<file path="src/rtl/lut_cfg_loader.sv">
// lut_cfg_loader: assembles serial bitstream words and pulses one-hot slice enables
module lut_cfg_loader #(
    parameter int INPUTS      = 4,
    parameter int MEM_SIZE    = 2**INPUTS,
    parameter int CFG_WIDTH   = 2*MEM_SIZE+1,
    parameter int NUM_TARGETS = 4
) (
    input  logic                   cclk,
    input  logic                   rst_n,
    input  logic                   start,
    input  logic                   abort,
    input  logic                   bs_valid,
    input  logic                   bs_data,
    output logic                   bs_ready,
    output logic [CFG_WIDTH-1:0]   config_out,
    output logic [NUM_TARGETS-1:0] cen,
    output logic                   busy,
    output logic                   done,
    output logic                   aborted
);
    localparam int CW = $clog2(CFG_WIDTH);
    localparam int TW = NUM_TARGETS > 1 ? $clog2(NUM_TARGETS) : 1;
    localparam logic [CW-1:0] LAST_BIT = CW'(CFG_WIDTH-1);
    localparam logic [TW-1:0] LAST_TGT = TW'(NUM_TARGETS-1);
    localparam logic [1:0] IDLE   = 2'd0;
    localparam logic [1:0] SHIFT  = 2'd1;
    localparam logic [1:0] COMMIT = 2'd2;
    localparam logic [1:0] DONE   = 2'd3;

    logic [1:0]           state;
    logic [CFG_WIDTH-2:0] sr;
    logic [CW-1:0]        bit_cnt;
    logic [TW-1:0]        tgt;
    logic [CFG_WIDTH-1:0] nxt;

    // Outputs decode from state so an async reset clears them immediately
    always_comb begin
        nxt      = {sr, bs_data};
        bs_ready = (state == SHIFT) && !abort;
        busy     = state != IDLE;
        done     = state == DONE;
        cen      = (state == COMMIT) ? NUM_TARGETS'(1) << tgt : '0;
    end

    // Sequencer: shift bits in, latch the finished word, step through targets
    always_ff @(posedge cclk or negedge rst_n) begin
        if (!rst_n) begin
            state      <= IDLE;
            sr         <= '0;
            bit_cnt    <= '0;
            tgt        <= '0;
            config_out <= '0;
            aborted    <= 1'b0;
        end else begin
            aborted <= 1'b0;
            case (state)
                IDLE: if (start) begin
                    state   <= SHIFT;
                    bit_cnt <= '0;
                    tgt     <= '0;
                end
                SHIFT: if (abort) begin
                    state   <= IDLE;
                    aborted <= 1'b1;
                end else if (bs_valid) begin
                    sr      <= nxt[CFG_WIDTH-2:0];
                    bit_cnt <= bit_cnt + 1'b1;
                    if (bit_cnt == LAST_BIT) begin
                        config_out <= nxt;
                        state      <= COMMIT;
                    end
                end
                COMMIT: if (abort) begin
                    state   <= IDLE;
                    aborted <= 1'b1;
                end else if (tgt == LAST_TGT) begin
                    state <= DONE;
                end else begin
                    tgt     <= tgt + 1'b1;
                    bit_cnt <= '0;
                    state   <= SHIFT;
                end
                default: state <= IDLE;
            endcase
        end
    end
endmodule
</file>
<file path="config.mk">
export PLATFORM = asap7
export DESIGN_NAME = lut_cfg_loader
export DESIGN_NICKNAME = d
export VERILOG_FILES = /design/src/rtl/lut_cfg_loader.sv
export SDC_FILE = /design/constraint.sdc
export NUM_CORES = 1
export LEC_CHECK = 0
export BUFFER_PORTS_ARGS = -buffer_cell BUFx4_ASAP7_75t_R
export CORE_MARGIN = 1
export CORE_UTILIZATION = 35
export CORNER = BC
export CTS_BUF_LIST = BUFx16f_ASAP7_75t_R
export CTS_CLUSTER_DIAMETER = 10
export CTS_CLUSTER_SIZE = 25
export DETAILED_ROUTE_END_ITERATION = 6
export PLACE_DENSITY = 0.66
export SETUP_SLACK_MARGIN = 5.0
export SLEW_MARGIN = 20
export SYNTH_ARGS = -nofsm -noshare
export SYNTH_HDL_FRONTEND = slang
export SYNTH_SLANG_ARGS = --single-unit
export TNS_END_PERCENT = 30
</file>
<file path="constraint.sdc">
# times in ps, capacitances in fF
create_clock -name cclk -period 200 [get_ports cclk]
set_input_delay 20 -clock cclk [delete_from_list [all_inputs] [get_ports cclk]]
set_output_delay 20 -clock cclk [all_outputs]
set_load 2 [all_outputs]
</file>
# Word-level counts from Yosys, hierarchy flattened
# Index checks and enable logic that the tools add are counted.
[classes] addsub=2 eq_ne=12 shifts=1 muxes=20 bitwise_logic=1 reduce_logical=12
[ops] op="2-to-1 mux 6 bit" count=5
[ops] op="2-to-1 mux 2 bit" count=9
[ops] op="one-hot mux 6 bit (3 select lines)" count=1
[ops] op="!= test 2 bit, second input constant" count=5
[ops] op="AND reduction 4 bit" count=2
[ops] op="adder 6 x 1 -> 6 bit, second input constant" count=1
[ops] op="== test 2 bit, second input constant" count=3
[ops] op="== test 6 bit, second input constant" count=1
[ops] op="one-hot mux 2 bit (3 select lines)" count=1
[ops] op="AND reduction 3 bit" count=2
[ops] op="AND reduction 6 bit" count=1
[ops] op="2-to-1 mux 4 bit" count=1
[ops] op="one-hot mux 2 bit (2 select lines)" count=1
[ops] op="nonzero test 2 bit" count=2
[ops] op="<< shifter 1 x 2 -> 4 bit, first input constant" count=1
[ops] op="!= test 3 x 2 -> 1 bit, second input constant" count=1
[ops] op="!= test 3 bit, second input constant" count=1
[ops] op="nonzero test 3 bit" count=1
[ops] op="adder 2 x 1 -> 2 bit, second input constant" count=1
[ops] op="== test 2 x 1 -> 1 bit, second input constant" count=1
[ops] op="logical NOT 2 bit" count=1
[ops] op="2-to-1 mux 1 bit" count=2
[ops] op="OR reduction 2 bit" count=1
[ops] op="logical AND 1 bit" count=1
[ops] op="2 further kinds" count=2
[totals] regBits=76 output_inout_bits=41

# Longest topological paths before layout
# Gate-level depths: netlist (run 1).
[logic_depth] depth_word=5 ltp_mapped=8

# Worst setup path before layout (run 1)
# OpenSTA, ideal clock, no wires.
[synth_timing] path_type="flip-flop to flip-flop" from="register state[0]" to="register config_out[10]" t_arrival_ps=157.2 required_ps=185.3 slack_ps=28.1 path_stages_with_launch=9 period_less_slack_ps=171.9 path_cell_list="DFFASRHQNx1 BUFx6f INVx4 AND3x4 AND3x4 BUFx12f BUFx12f NAND2x1 OA21x2"
[synth_between] elab_chain_len=2
[synth_rtl] item="start: declaration" line_no="30" rtl="logic [1:0] state;"
[synth_rtl] item="start signal: assignment" line_no="48" rtl="state <= IDLE;"
[synth_rtl] item="start signal: assignment" line_no="58" rtl="state <= SHIFT;"
[synth_rtl] item="start signal: assignment" line_no="63" rtl="state <= IDLE;"
[synth_rtl] item="== test 2 x 1 -> 1 bit" line_no="56" rtl="case (state)"
[synth_rtl] item="AND reduction 4 bit (no line)"
[synth_rtl] item="end signal: assignment" line_no="69" rtl="config_out <= nxt;"
[synth_rtl] item="end: declaration" line_no="15" rtl="output logic [CFG_WIDTH-1:0] config_out,"
# Every way passes these cells.
# A chain may end at the register's enable or synchronous reset.

# Final worst setup path (run 1)
[layout_timing] from="register state[1]" to="output cen[1]"
[layout_between] elab_chain_len=2
[layout_rtl] item="== test 2 bit" line_no="42" rtl="cen = (state == COMMIT) ? NUM_TARGETS'(1) << tgt : '0;"
[layout_rtl] item="2-to-1 mux 4 bit" line_no="42"
[layout_rtl] item="end: declaration" line_no="16" rtl="output logic [NUM_TARGETS-1:0] cen,"
# Every way passes these cells.

==> key figures, run 1 <==
Power
  • VDD IR-drop max: 8.449 mV
  • Cell Pwr Density: 37370 nW/um^2
  • Pleak: 0.03306 uW

Yosys
  • Commonest cells in the netlist: DFFASRHQNx1 (76), INVx1 (44), NAND2x1 (41), AND3x1 (39), OA21x2 (36)
  • Synth cell types: 27
  • Syn Inst Count: 329
  • Async S/R FF share, synth: 1.000
  • Top_reg_cell synth: DFFASRHQNx1
  • Post-Syn Area per Cell: 0.1569 sq um
  • Synth Register Bits: 76
  • Main area contributors after synthesis: DFFASRHQNx1 (56%), OA21x2 (7.1%), AOI21x1 (7.0%)
  • Yosys warnings: 1
  • Synth area leader: DFFASRHQNx1
  • Post-synth top area share: 0.5580
  • Synth Cell Area: 51.63 sq um
  • Seq/Total Area, Yosys: 0.5580
  • Most frequent cell after synthesis: DFFASRHQNx1

Layout
  • # diodes: 0
  • Final Cell Area: 64.60 sq um
  • Layout area overhead: 25.13%
  • Share of cells above drive strength 1: 0.2630
  • Final layout net count: 462
  • Register Area: 28.81 sq um
  • Multi-input logic area: 18.53 sq um
  • Layout fillers: 723

Critical path
  • Crit path max-delay cell type: DFFASRHQNx1
  • Element type at the critical path end: output port
  • Crit path cell chain: BUFx6f, INVx1, AND2x2, AND3x1, BUFx4
  • Slowest cell delay on critical path: 46 ps
  • Crit path launch type: flop
  • Setup CP Type: flop to output port
  • Critical path peak fanout: 8
  • Worst Path Arrival: 170 ps
  • CP required: 180 ps

Route
  • Avg WL per Cell: 1.566 um
  • Via count: 3225
  • M3 wire len: 412 um
  • Drc violations: 0
  • Routed vias/inst: 5.885
  • Routed wl M4: 77 um
  • DR pass1 iterations: 4
  • Initial DRC Count: 54
  • Routed wire length: 858 um
  • M2 WL: 341 um
  • ANT nets after route: 0

Clock network
  • H-tree depth: 3
  • Clk sinks: 76
  • TritonCTS clock tree: done
  • Clk Latency, worst-skew pair: 38 ps
  • CTS Buffer Depth: 2
  • Root Driver: BUFx16f
  • CTS buffer count: 9
  • Clock transition at path regs: 9 ps

Timing
  • Slew Viols, Final: 0
  • Setup_tns: 0 ps
  • Final setup margin: 10.07 ps
  • Final setup violation count: 0
  • Fin crit share: 0.9497
  • Unrepaired setup endpoints after global routing: true
  • Slew margin rel.: 0.5087
  • Final Hold Viols: 0
  • Worst Tran Pin Value: 157.2 ps
  • Fin crit period: 189.9 ps
  • FMAX: 5265 MHz
  • Worst Skew: 2.889 ps

Placed design
  • GP Congestion: 0.5216
  • Placed Instance Area: 60.99 sq um
  • PortBufs: 46
  • Post-place setup slack: 16.32 ps
  • Final HPWL DP: 579.5 um

Outcome
  • Outcome: finished, final reports clean

Global route
  • Grt ovf: 0
  • Overall routing resource usage: 0.05577
  • M4 usage in global routing: 0.02397
  • Largest net degree at the start of global routing: 77
  • GR Util M2: 0.1226
  • Vias in the first global route: 3037
  • Global-route wire length before repair: 1407 um
  • Gr busiest metal: M2
  • M3 GRT Util: 0.1060

Job
  • Max cap viols: 0

Floorplan
  • Core ar.: 143.7 sq um
  • Row cnt: 44
  • Overall die width: 14.15 um
  • Boundary Pins: 47
  • Die outline area: 200.1 sq um
  • Starting density of the core: 0.3593
  • Die H: 14.15 um

Min path
  • Hold Crit Class: input port to flop
repair_timing:
item / in CTS / in global routing
setup endpoints to repair: 4 / 4
hold buffers: 0 / 0
setup buffers: 2 / 1
pin swaps: 0 / 0
resized for setup: 0 / 1
layout make-up:
class	count	share of cell area
well taps	88	0.03972
multi-input cells	188	0.2868
flip-flops and latches	76	0.4459
clock inverters	6	0.006319
repair buffers	59	0.09298
tie cells	76	0.05146
clock buffers	9	0.04469
inverters	46	0.03205
flip-flops by register name, summed over array words and instances (netlist names):
register,flops
config_out,33
bit_cnt,6
tgt,2
sr,32
aborted,1
state,2
power breakdown:
part	total, uW	internal [uW]	switching (uW)	leakage (uW)
clock	670	420	250	0.00320
sequential	916	807	109	0.00914
combinational	829	450	379	0.0207
logic make-up after synthesis:
kind of cell / count (synthesis) / synth area share
DFF: 76 / 0.5580
buffers and inverters: 64 / 0.08218
and+or+nand+nor: 105 / 0.1855
other: 1 / 0.0008472
AOI/OAI and AO/OA: 83 / 0.1734
through the flow:
step	instances	util	hold WS, ps	total power, uW
floorplan	404	-	3.097	1455
global placement	530	0.4244	42.02	1746
detailed placement	530	0.4244	41.83	1753
CTS	547	0.4486	1.825	2428
global route	548	0.4496	2.155	2492
finish	548	0.4496	3.153	2414
final timing paths:
kind | slack [ps] | endpoint | from | cells past startpoint
max | 10 | cen[1] | state[1] | 5
max reg2reg | 10 | sr[0] | state[0] | 6
min in group asynchronous | 8 | tgt[1] | rst_n | 1
min | 3 | sr[0] | bs_data | 2
max in group asynchronous | 154 | sr[2] | rst_n | 1
min reg2reg | 42 | sr[31] | sr[31] | 1
worst max-delay path: cells and delay by family, from the launching register on:
kind                   cells  cell delay [ps]
buffers and inverters      3               49
and+or+nand+nor            2               37
DFF                        1               46
placed cells by master (no fill, tap or decap), drive strengths merged, types with 2 or more instances in the layout:
| master | instances |
|---|---|
| AND2 | 7 |
| OA21 | 36 |
| NAND2 | 41 |
| NOR2 | 4 |
| INV | 52 |
| AOI21 | 31 |
| AO21 | 11 |
| AND3 | 41 |
| OR3 | 6 |
| BUF | 68 |
| OR4 | 4 |
| OAI21 | 2 |
| TIEHI | 76 |
| DFFASRHQN | 76 |
routing by layer:
metal  part of all wire  vias up
M1                    -     1249
M2                 0.40     1798
M3                 0.48      144
M4                0.090       34
M5                0.031        0
M6                    0        0
M7                    0        -
No activity file was read; power rests on OpenSTA's default activity.
==> run 2, diff against run 1 <==
Settings changed: CORE_ASPECT_RATIO set to 0.9.
==> run 2 against run 1 <==
The flow now finishes with violations (negative setup slack). Die area about the same. Wire length increased by 0.58%. Sequential power decreased by 1%. Total power increased by 1.3%. Worst setup slack got worse by 11 ps. Global-route usage increased by 0.15 points. Final area increased by 0.97%. Cell count increased by 0.55%. Sequential cell count unchanged. Critical path depth increased by 1. Highest routed layer unchanged.
==> key figures, run 2 (synthesis gave the netlist of run 1 again) <==
Route
  • Drc violations: 0
  • M3 wire len: 421 um
  • Initial DRC Count: 96
  • Routed vias/inst: 5.951
  • Routed wire length: 863 um
  • ANT nets after route: 0
  • Routed wl M4: 77 um
  • M2 WL: 333 um
  • Avg WL per Cell: 1.566 um
  • DR pass1 iterations: 3
  • Via count: 3279

Critical path
  • Setup CP Type: flop to flop
  • Critical path peak fanout: 33
  • Worst Path Arrival: 224 ps
  • Element type at the critical path end: flop
  • CP required: 223 ps
  • Crit path launch type: flop

Power
  • Pleak: 0.03379 uW
  • VDD IR-drop max: 9.948 mV
  • Gate power share: 0.350
  • Pwr Total: 2445 uW
  • Net switching power: 750.3 uW
  • Sw Share: 0.3069
  • Int Pwr: 1694 uW
  • Cell Pwr Density: 37480 nW/um^2
  • Register share of total power: 0.371
  • Clock share of power: 0.279

Min path
  • Hold Crit Class: input port to flop

Timing
  • Slew Viols, Final: 0
  • Fin crit share: 1.003
  • Slew margin rel.: 0.6981
  • Worst Tran Pin Value: 96.62 ps
  • Final Hold Viols: 0
  • Final setup violation count: 1
  • Fin crit period: 200.5 ps
  • Unrepaired setup endpoints after global routing: true
  • Setup_tns: -0.5116 ps
  • FMAX: 4987 MHz
  • Final setup margin: -0.5116 ps
  • Worst Skew: 5.001 ps

Floorplan
  • Overall die width: 14.80 um
  • Die H: 13.52 um
  • Die outline area: 200.2 sq um
  • Row cnt: 42
  • Core ar.: 144.5 sq um
  • Starting density of the core: 0.3572
  • Boundary Pins: 47

Layout
  • Top reg by flops: config_out
  • Final layout net count: 468
  • Layout fillers: 740
  • Non-filler cells, final: 551
  • Largest register FFs: 33
  • Layout area overhead: 26.35%
  • # diodes: 0
  • Regs by FF count: config_out x33, sr x32, bit_cnt x6
  • Register Area: 28.81 sq um
  • Final Cell Area: 65.23 sq um
  • Multi-input logic area: 18.53 sq um
  • Share of cells above drive strength 1: 0.2741
  • Most frequent cells in the layout: DFFASRHQNx1 (76), TIEHIx1 (76), BUFx4 (46)
  • Utilization after layout: 0.4514

Placed design
  • GP Congestion: 0.5294
  • Final HPWL DP: 608.9 um
  • PortBufs: 46
  • Cells after DPL: 530
  • Placed Instance Area: 61.34 sq um

Clock network
  • CTS buffer count: 9
  • Root Driver: BUFx16f
  • Clock transition at path regs: 10 ps
  • H-tree depth: 3
  • CTS Buffer Depth: 2
  • Clk Latency, worst-skew pair: 39 ps
  • Clk sinks: 76
  • TritonCTS clock tree: done

Job
  • Max cap viols: 0

Global route
  • Overall routing resource usage: 0.05723
  • Global-route wire length before repair: 1440 um
  • Grt ovf: 0
  • Largest net degree at the start of global routing: 47
  • Vias in the first global route: 3094

Outcome
  • Outcome: finished, violations left
  • Failing checks: negative setup slack
run 2: routing by layer:
| metal | vias up | share of wire | track usage |
|---|---|---|---|
| M1 | 1262 | - | - |
| M2 | 1845 | 0.39 | 0.1258 |
| M3 | 139 | 0.49 | 0.1066 |
| M4 | 33 | 0.089 | 0.02809 |
| M5 | 0 | 0.036 | 0.02305 |
| M6 | 0 | 0 | 0 |
| M7 | - | 0 | 0 |
run 2: area by class of cell:
type / count / share of cell area
Clock inverter: 7 / 0.008046
Inverter: 46 / 0.03174
Clock buffer: 9 / 0.04426
Multi-Input combinational cell: 188 / 0.2841
Timing Repair Buffer: 65 / 0.1017
Sequential cell: 76 / 0.4417
Tie cell: 76 / 0.05096
Tap cell: 84 / 0.03755
run 2: per-stage QoR:
stage | worst slack, ps | hold WS, ps
6_report | -0.5116 | 2.708
5_1_grt | 3.817 | 1.885
4_1_cts | 5.130 | 1.879
3_5_place_dp | 16.41 | 36.73
3_3_place_gp | 17.87 | 37.16
2_1_floorplan | 28.14 | 3.097
run 2: power groups by stage:
stage	Sequential (uW)	Combinational [uW]	Clock (uW)
3_5_place_dp	919	847	0
5_1_grt	918	898	712
6_report	907	855	683
4_1_cts	909	856	692
3_3_place_gp	919	842	0
2_1_floorplan	909	546	0
run 2: worst max-delay path: stages, from the launching register on:
cell and delay (ps):
DFFASRHQNx1 56, BUFx3 21, NOR2x2 11, BUFx3 26, AND2x2 33, NOR2x1 8
AO21x1 13
run 2: path summary, 6_finish.rpt:
| kind | to | depth (start not counted) | from | slack (ps) |
|---|---|---|---|---|
| min in group asynchronous | tgt[0] | 2 | rst_n | 4 |
| max in group asynchronous | config_out[19] | 3 | rst_n | 137 |
| worst min register to register | sr[31] | 1 | sr[31] | 42 |
| worst max-delay path | sr[0] | 6 | state[0] | -0.5 |
| worst min-delay path | sr[0] | 2 | bs_data | 3 |
| worst max register to register | sr[0] | 6 | state[0] | -0.5 |
run 2: what timing repair did:
action / in CTS / in global routing
pin swaps: 0 / 1
hold endpoints to repair: 3 / 0
hold buffers: 1 / 0
setup buffers: 2 / 2
endpoints found under the setup margin: 4 / 4
resized for setup: 0 / 1
